==> src/rtl/aes_pkg.sv <==
// Shared definitions for the AES-128 key expansion block.
//   AES_NR     : number of AES-128 rounds (round keys 0..AES_NR are produced)
//   RCON_INIT  : round constant for the first expansion step
//   state_t    : key-expansion FSM encoding
//   key_t      : 128-bit key viewed as four 32-bit words, w0 in the MSBs
//   xtime      : multiply by x in GF(2^8), reduced by 8'h1B
//   rot_word   : AES RotWord, rotate a word left by one byte
package aes_pkg;

    localparam int         AES_NR    = 10;
    localparam logic [7:0] RCON_INIT = 8'h01;

    typedef enum logic [1:0] {
        ST_IDLE,
        ST_RDY,
        ST_SUB,
        ST_XOR
    } state_t;

    // Packed struct: the first member lands in the MSBs, so w0 is byte 0..3.
    typedef struct packed {
        logic [31:0] w0;
        logic [31:0] w1;
        logic [31:0] w2;
        logic [31:0] w3;
    } key_t;

    function automatic logic [7:0] xtime(input logic [7:0] b);
        return {b[6:0], 1'b0} ^ (b[7] ? 8'h1B : 8'h00);
    endfunction

    function automatic logic [31:0] rot_word(input logic [31:0] w);
        return {w[23:0], w[31:24]};
    endfunction

endpackage

==> src/rtl/aes_sbox_rom.sv <==
// AES forward S-box as an 8->8 ROM with a registered output (one-cycle read).
//   clk  : clock
//   en   : read enable; data holds its last value while low
//   addr : input byte
//   data : S-box(addr), valid the cycle after addr/en are presented
module aes_sbox_rom (
    input  logic       clk,
    input  logic       en,
    input  logic [7:0] addr,
    output logic [7:0] data
);

    localparam logic [7:0] SBOX [256] = '{
        8'h63, 8'h7c, 8'h77, 8'h7b, 8'hf2, 8'h6b, 8'h6f, 8'hc5, 8'h30, 8'h01, 8'h67, 8'h2b, 8'hfe, 8'hd7, 8'hab, 8'h76,
        8'hca, 8'h82, 8'hc9, 8'h7d, 8'hfa, 8'h59, 8'h47, 8'hf0, 8'had, 8'hd4, 8'ha2, 8'haf, 8'h9c, 8'ha4, 8'h72, 8'hc0,
        8'hb7, 8'hfd, 8'h93, 8'h26, 8'h36, 8'h3f, 8'hf7, 8'hcc, 8'h34, 8'ha5, 8'he5, 8'hf1, 8'h71, 8'hd8, 8'h31, 8'h15,
        8'h04, 8'hc7, 8'h23, 8'hc3, 8'h18, 8'h96, 8'h05, 8'h9a, 8'h07, 8'h12, 8'h80, 8'he2, 8'heb, 8'h27, 8'hb2, 8'h75,
        8'h09, 8'h83, 8'h2c, 8'h1a, 8'h1b, 8'h6e, 8'h5a, 8'ha0, 8'h52, 8'h3b, 8'hd6, 8'hb3, 8'h29, 8'he3, 8'h2f, 8'h84,
        8'h53, 8'hd1, 8'h00, 8'hed, 8'h20, 8'hfc, 8'hb1, 8'h5b, 8'h6a, 8'hcb, 8'hbe, 8'h39, 8'h4a, 8'h4c, 8'h58, 8'hcf,
        8'hd0, 8'hef, 8'haa, 8'hfb, 8'h43, 8'h4d, 8'h33, 8'h85, 8'h45, 8'hf9, 8'h02, 8'h7f, 8'h50, 8'h3c, 8'h9f, 8'ha8,
        8'h51, 8'ha3, 8'h40, 8'h8f, 8'h92, 8'h9d, 8'h38, 8'hf5, 8'hbc, 8'hb6, 8'hda, 8'h21, 8'h10, 8'hff, 8'hf3, 8'hd2,
        8'hcd, 8'h0c, 8'h13, 8'hec, 8'h5f, 8'h97, 8'h44, 8'h17, 8'hc4, 8'ha7, 8'h7e, 8'h3d, 8'h64, 8'h5d, 8'h19, 8'h73,
        8'h60, 8'h81, 8'h4f, 8'hdc, 8'h22, 8'h2a, 8'h90, 8'h88, 8'h46, 8'hee, 8'hb8, 8'h14, 8'hde, 8'h5e, 8'h0b, 8'hdb,
        8'he0, 8'h32, 8'h3a, 8'h0a, 8'h49, 8'h06, 8'h24, 8'h5c, 8'hc2, 8'hd3, 8'hac, 8'h62, 8'h91, 8'h95, 8'he4, 8'h79,
        8'he7, 8'hc8, 8'h37, 8'h6d, 8'h8d, 8'hd5, 8'h4e, 8'ha9, 8'h6c, 8'h56, 8'hf4, 8'hea, 8'h65, 8'h7a, 8'hae, 8'h08,
        8'hba, 8'h78, 8'h25, 8'h2e, 8'h1c, 8'ha6, 8'hb4, 8'hc6, 8'he8, 8'hdd, 8'h74, 8'h1f, 8'h4b, 8'hbd, 8'h8b, 8'h8a,
        8'h70, 8'h3e, 8'hb5, 8'h66, 8'h48, 8'h03, 8'hf6, 8'h0e, 8'h61, 8'h35, 8'h57, 8'hb9, 8'h86, 8'hc1, 8'h1d, 8'h9e,
        8'he1, 8'hf8, 8'h98, 8'h11, 8'h69, 8'hd9, 8'h8e, 8'h94, 8'h9b, 8'h1e, 8'h87, 8'he9, 8'hce, 8'h55, 8'h28, 8'hdf,
        8'h8c, 8'ha1, 8'h89, 8'h0d, 8'hbf, 8'he6, 8'h42, 8'h68, 8'h41, 8'h99, 8'h2d, 8'h0f, 8'hb0, 8'h54, 8'hbb, 8'h16
    };

    // NOTE: the ROM read register has no reset; a resettable output would stop
    // the table and register from mapping onto a block RAM, and the consumer
    // only samples data one cycle after a qualified read.
    always_ff @(posedge clk) begin
        if (en) begin
            data <= SBOX[addr];
        end
    end

endmodule

==> src/rtl/aes_128_key_expand.sv <==
// On-the-fly AES-128 round-key generator. A master key is latched on key_load;
// each accepted key_ready emits the next round key (0..NR) one cycle later.
// The following key is computed in the three-cycle gap after each emission:
// ST_SUB reads the S-box, ST_XOR folds the result into the staged key.
//   clk       : clock
//   kill      : synchronous active-high reset
//   key_load  : one-cycle strobe, latch key_in as the master key
//   key_in    : cipher key, byte 0 in [127:120]
//   key_ready : request for the next round key
//   round_key : last emitted round key (held between requests)
//   rk_valid  : one-cycle pulse when round_key is updated
//   rk_idx    : index of round_key (0..NR)
//   key_err   : sticky, a request arrived with no key staged; cleared by kill
module aes_128_key_expand
    import aes_pkg::*;
#(
    parameter int NR       = AES_NR,
    parameter int SBOX_LAT = 1      // only a one-cycle S-box is supported
) (
    input  logic         clk,
    input  logic         kill,
    input  logic         key_load,
    input  logic [127:0] key_in,
    input  logic         key_ready,
    output logic [127:0] round_key,
    output logic         rk_valid,
    output logic [3:0]   rk_idx,
    output logic         key_err
);

    localparam logic [3:0] LAST_IDX = 4'(NR);

    // The ST_SUB -> ST_XOR schedule assumes the ROM answers in one cycle.
    if (SBOX_LAT != 1) begin : g_sbox_lat_unsupported
    end

    state_t       state;
    state_t       state_next;
    logic [127:0] master;
    logic [127:0] staged;
    logic [7:0]   rcon;
    logic [3:0]   next_idx;

    // Request decode and next state.
    logic         emit;
    logic         err_pulse;
    logic         wrap;
    logic [127:0] emit_key;
    logic [3:0]   emit_idx;

    // NOTE: every output of this block is given a default before any branch so
    // no path leaves a value unassigned and no latch is inferred.
    always_comb begin
        state_next = state;
        emit       = 1'b0;
        err_pulse  = 1'b0;
        wrap       = 1'b0;
        emit_key   = staged;
        emit_idx   = next_idx;

        // A load in the same cycle as a request emits the new key as round 0.
        if (key_load) begin
            emit_key = key_in;
            emit_idx = '0;
        end

        if (key_ready) begin
            if (key_load || state == ST_RDY) begin
                emit = 1'b1;
            end else begin
                err_pulse = 1'b1;
            end
        end

        if (emit) begin
            wrap       = (emit_idx == LAST_IDX);
            state_next = wrap ? ST_RDY : ST_SUB;
        end else if (key_load) begin
            state_next = ST_RDY;
        end else begin
            case (state)
                ST_SUB:  state_next = ST_XOR;
                ST_XOR:  state_next = ST_RDY;
                default: state_next = state;
            endcase
        end
    end

    // NOTE: sequential state uses non-blocking assignments so every register
    // samples pre-edge values regardless of statement order.
    always_ff @(posedge clk) begin
        if (kill) begin
            state <= ST_IDLE;
        end else begin
            state <= state_next;
        end
    end

    // Next-key datapath, always derived from the key currently on round_key.
    key_t        cur;
    key_t        nxt;
    logic [31:0] rot_w3;
    logic [31:0] sub_word;
    logic [31:0] t_word;
    logic        sbox_en;

    assign cur     = key_t'(round_key);
    assign rot_w3  = rot_word(cur.w3);
    assign sbox_en = (state == ST_SUB);

    // Byte lanes of RotWord map straight through to SubWord.
    for (genvar i = 0; i < 4; i++) begin : g_sbox
        aes_sbox_rom u_sbox (
            .clk  (clk),
            .en   (sbox_en),
            .addr (rot_w3[8*i +: 8]),
            .data (sub_word[8*i +: 8])
        );
    end

    assign t_word = sub_word ^ {rcon, 24'h0};
    assign nxt.w0 = cur.w0 ^ t_word;
    assign nxt.w1 = cur.w1 ^ nxt.w0;
    assign nxt.w2 = cur.w2 ^ nxt.w1;
    assign nxt.w3 = cur.w3 ^ nxt.w2;

    always_ff @(posedge clk) begin
        if (kill) begin
            round_key <= '0;
            rk_valid  <= 1'b0;
            rk_idx    <= '0;
            key_err   <= 1'b0;
            master    <= '0;
            staged    <= '0;
            rcon      <= RCON_INIT;
            next_idx  <= '0;
        end else begin
            rk_valid <= emit;

            if (err_pulse) begin
                key_err <= 1'b1;
            end

            if (emit) begin
                round_key <= emit_key;
                rk_idx    <= emit_idx;
            end

            if (key_load) begin
                master   <= key_in;
                staged   <= key_in;
                rcon     <= RCON_INIT;
                next_idx <= '0;
            end

            // Later assignments override the plain-load defaults above.
            if (emit) begin
                if (wrap) begin
                    // Last round of the block: rewind for the next block.
                    staged   <= master;
                    rcon     <= RCON_INIT;
                    next_idx <= '0;
                end else begin
                    next_idx <= emit_idx + 4'd1;
                end
            end else if (!key_load && state == ST_XOR) begin
                staged <= nxt;
                rcon   <= xtime(rcon);
            end
        end
    end

endmodule

==> config.mk <==
export PLATFORM = asap7
export DESIGN_NAME = aes_128_key_expand
export DESIGN_NICKNAME = d
export VERILOG_FILES = /design/src/rtl/aes_pkg.sv /design/src/rtl/aes_sbox_rom.sv /design/src/rtl/aes_128_key_expand.sv
export SDC_FILE = /design/constraint.sdc
export NUM_CORES = 2
export LEC_CHECK = 0
export BUFFER_PORTS_ARGS = -buffer_cell BUFx2_ASAP7_75t_R
export CAP_MARGIN = 30
export CORE_ASPECT_RATIO = 0.7
export CORE_UTILIZATION = 25
export CORNER = BC
export CTS_CLUSTER_DIAMETER = 15
export DETAILED_ROUTE_END_ITERATION = 8
export MAX_ROUTING_LAYER = M5
export PLACE_DENSITY_LB_ADDON = 0.1
export SYNTH_ARGS = -nofsm -noshare
export SYNTH_HDL_FRONTEND = slang
export SYNTH_SLANG_ARGS = --single-unit
==> constraint.sdc <==
# times in ps, capacitances in fF
create_clock -name clk -period 240 [get_ports clk]
set_clock_uncertainty 5 [all_clocks]
set_input_delay 48 -clock clk [delete_from_list [all_inputs] [get_ports clk]]
set_output_delay 48 -clock clk [all_outputs]
set_load 0.5 [all_outputs]
==> summary.txt <==
Status
  – Outcome: complete, but fails checks
  – Failing checks: setup timing

Critical path
  – R2R Path Start: round_key[1]$_SDFFE_PP0P_
  – Critical-path maximum fanout: 20
  – Critical path class: flip-flop to flip-flop
  – Worst EP arrival: roughly 320 ps
  – CP startpoint kind: flip-flop
  – CP required: about 300 ps
  – Crit. End Element: flip-flop
  – Worst R2R Setup Slack: -20 ps
  – Crit-path cells: BUFx12f > BUFx4f > AND2x2 > AO221x1 > OA21x2 > OR3x1 > OA211x2 > AOI211x1
  – Slowest stage cell, crit path: DFFHQNx2
  – CP max stage delay: approximately 52 ps
  – Worst R2R End: g_sbox[1].u_sbox.data[2]$_DFFE_PP_
  – Worst R2R Path Depth: 8

Routing
  – Vias per cell: just under 9
  – Routed wire length per instance: around 4 um
  – Routed wl M4: approximately 2400 um
  – Remaining antenna violation count: 0
  – Max layer used: M5
  – Drt drc: 0
  – Pre-antenna DRT Iters: 4
  – M2 wire length: ~11000 um
  – Via count: 52200
  – Total length of routed M3 wires: between 10000 and 15000 um
  – DR iter-0 viols: around 1400
  – WL final: around 24000 um

Power and ir drop
  – Leakage: approximately 500 nW
  – Peak supply drop: about 9300 uV
  – P per Cell Area: about 17000 nW/um^2

Logic synthesis
  – Synth Net Count: around 4700
  – Yosys Warn Count: 1
  – Distinct cells, synth: 48
  – Share of flip-flops with an asynchronous set or reset: 0%
  – Prevailing post-synth register cell: DFFHQNx1
  – Register area share after synthesis: 23.8%
  – Yosys reg bits: approximately 440
  – Synth Instances: between 4000 and 5000
  – Mean post-synth cell area: 0.118 um^2
  – Synthesized area: between 500 and 600 um^2

Placed design
  – DPL Wire Length: ~18000 um
  – Placer Congestion: 0.719
  – PortBufs: 265

Floorplan
  – FP Rows: approximately 140
  – Die ar.: about 2300 um^2
  – # IOs: about 270
  – Initial Utilization: approximately a quarter
  – Die height: 40.6 um
  – Core Area: approximately 2100 um^2
  – Die width: 57.2 um

Timing
  – Setup TNS: -245 ps
  – Slack of the critical path: -19.8 ps
  – Rel. slew slack: around three fifths
  – Setup violators final: 32
  – RSZ-0062 raised after global routing: true
  – Fmax: 3850 MHz
  – Max Slew Vio Count: 0
  – Slew @ Worst Pin: approximately 130 ps
  – Final hold violation count: 0
  – Hold slack: 8.77 ps
  – Post-route minimum period: 260 ps
  – Final period util: 108%

Layout
  – Share of cells above drive strength 1: a little over half
  – Commonest non-fill, non-tap cell in the layout: BUFx3
  – Area Growth Syn to Fin: 25.5%
  – Fin util: 31.7%
  – Commonest non-fill, non-tap cells in the layout: BUFx3, NAND2x1, OA21x2
  – Nets@finish: roughly 5600
  – Diode count: 0

Worst hold path
  – Hold path endpoint: master[31]$_SDFFE_PP0P_
  – Hold Crit Depth: 4
  – Tightest Hold Check Type: input port to flip-flop
  – Hold wc startpoint: key_in[31]

GRT
  – Global-route wire length before repair: between 30000 and 40000 um
  – Pin count of the biggest net entering global routing: 58
  – Total track usage: approximately 15%
  – Total gr overflow: 0
  – Vias in the first global route: 43000

CTS
  – Clock latency on the worst-skew pair: approximately 80 ps
  – CTS tree: built
  – TritonCTS Buffers: 28
  – H-tree depth: 1
  – Clock buffer depth: 3
  – Clock Sinks: 436
  – CTS root buf: BUFx16f
  – Clock transition at path regs: between 10 and 15 ps

Run
  – Maxcap violations: 0
[critical path, delay by kind of cell (launching register included)]
family                 cells  cell delay (ps)
buffers and inverters      2               43
AOI/OAI and AO/OA          4               84
and+or+nand+nor            2               44
DFF                        1               52
[area by class of cell]
cell class / instances / area [um^2]
Clock buffer: 35 / 13.4
Inverter: 217 / 10.5
Tap cell: 428 / 12.5
Fill cell: 10300 / 1440
Clock inverter: 17 / 3.44
Multi-Input combinational cell: 3369 / 361
Timing Repair Buffer: 1423 / 142
Sequential cell: 436 / 127
[registers in the layout, summed over array words and instances (netlist names)]
register            flops
round_key             128
rcon                    8
state                   2
next_idx                4
key_err                 1
master                128
rk_idx                  4
staged                128
g_sbox.u_sbox.data     32
rk_valid                1
[cells in the mapped netlist, drive strengths merged (44+ instances only)]
master,instances,area (um^2)
OAI21,106,12.4
AOI21,48,5.60
AO32,113,13.2
AND2,191,17.0
OR4,44,4.49
BUF,503,39.8
AND3,118,10.3
AO221,132,19.2
XNOR2,157,25.2
OA211,412,48.1
OR2,75,6.56
DFFHQN,436,127
AO21,451,39.5
NAND2,486,42.6
INV,217,9.77
NOR2,232,20.6
OR3,113,9.89
OA21,454,46.3
[report_power, final]
group | internal [mW] | switching [mW] | total (mW)
clock network | 1.76 | 1.28 | 3.04
registers | 3.07 | 0.229 | 3.30
logic | 2.75 | 2.49 | 5.23
[worst max path at each step]
stage	start	endpoint	slack (ps)
after global routing	round_key[3]$_SDFFE_PP0P_	g_sbox[1].u_sbox.data[5]$_DFFE_PP_	-22
after floorplan	round_key[10]$_SDFFE_PP0P_	g_sbox[2].u_sbox.data[7]$_DFFE_PP_	6
after global placement	round_key[10]$_SDFFE_PP0P_	g_sbox[2].u_sbox.data[1]$_DFFE_PP_	-12
after CTS	round_key[4]$_SDFFE_PP0P_	g_sbox[1].u_sbox.data[5]$_DFFE_PP_	-14
final	round_key[1]$_SDFFE_PP0P_	g_sbox[1].u_sbox.data[2]$_DFFE_PP_	-20
after detailed placement	round_key[10]$_SDFFE_PP0P_	g_sbox[2].u_sbox.data[1]$_DFFE_PP_	-12
[kinds of logic after synthesis]
group                      count (synthesis)  synth area share [%]
xor gates and xnor gates                 166                  4.99
buffers and inverters                    720                  9.30
and+or+nand+nor                         1304                  21.8
AOI/OAI and AO/OA                       1893                  39.9
DFF                                      436                  23.8
adders and majority gates                  5                 0.123
[metal layers]
metal / global-route usage, % / up-vias
M1: - / 18300
M2: 31.1 / 30100
M3: 20.7 / 3467
M4: 3.80 / 302
M5: 1.06 / 0
M6: - / 0
M7: - / -
[per-stage QoR]
stage / setup slack (ps) / power [mW] / instance area, um^2 / cells
after floorplan: 5.65 / 6.82 / 533 / 4524
after global placement: -11.9 / 8.27 / 611 / 5536
after detailed placement: -11.8 / 8.24 / 611 / 5536
after CTS: -14.2 / 11.5 / 658 / 5877
after global routing: -22.5 / 11.9 / 669 / 5925
final: -19.8 / 11.6 / 669 / 5925
[repair_timing]
action,4_1_cts,5_1_grt
setup endpoints to repair,55,44
setup buffers,91,42
gates resized for setup,164,146
gates cloned,10,8
pin swaps,30,77
hold endpoints to repair,174,0
hold buffers,194,0
No activity file was read; power rests on OpenSTA's default activity.
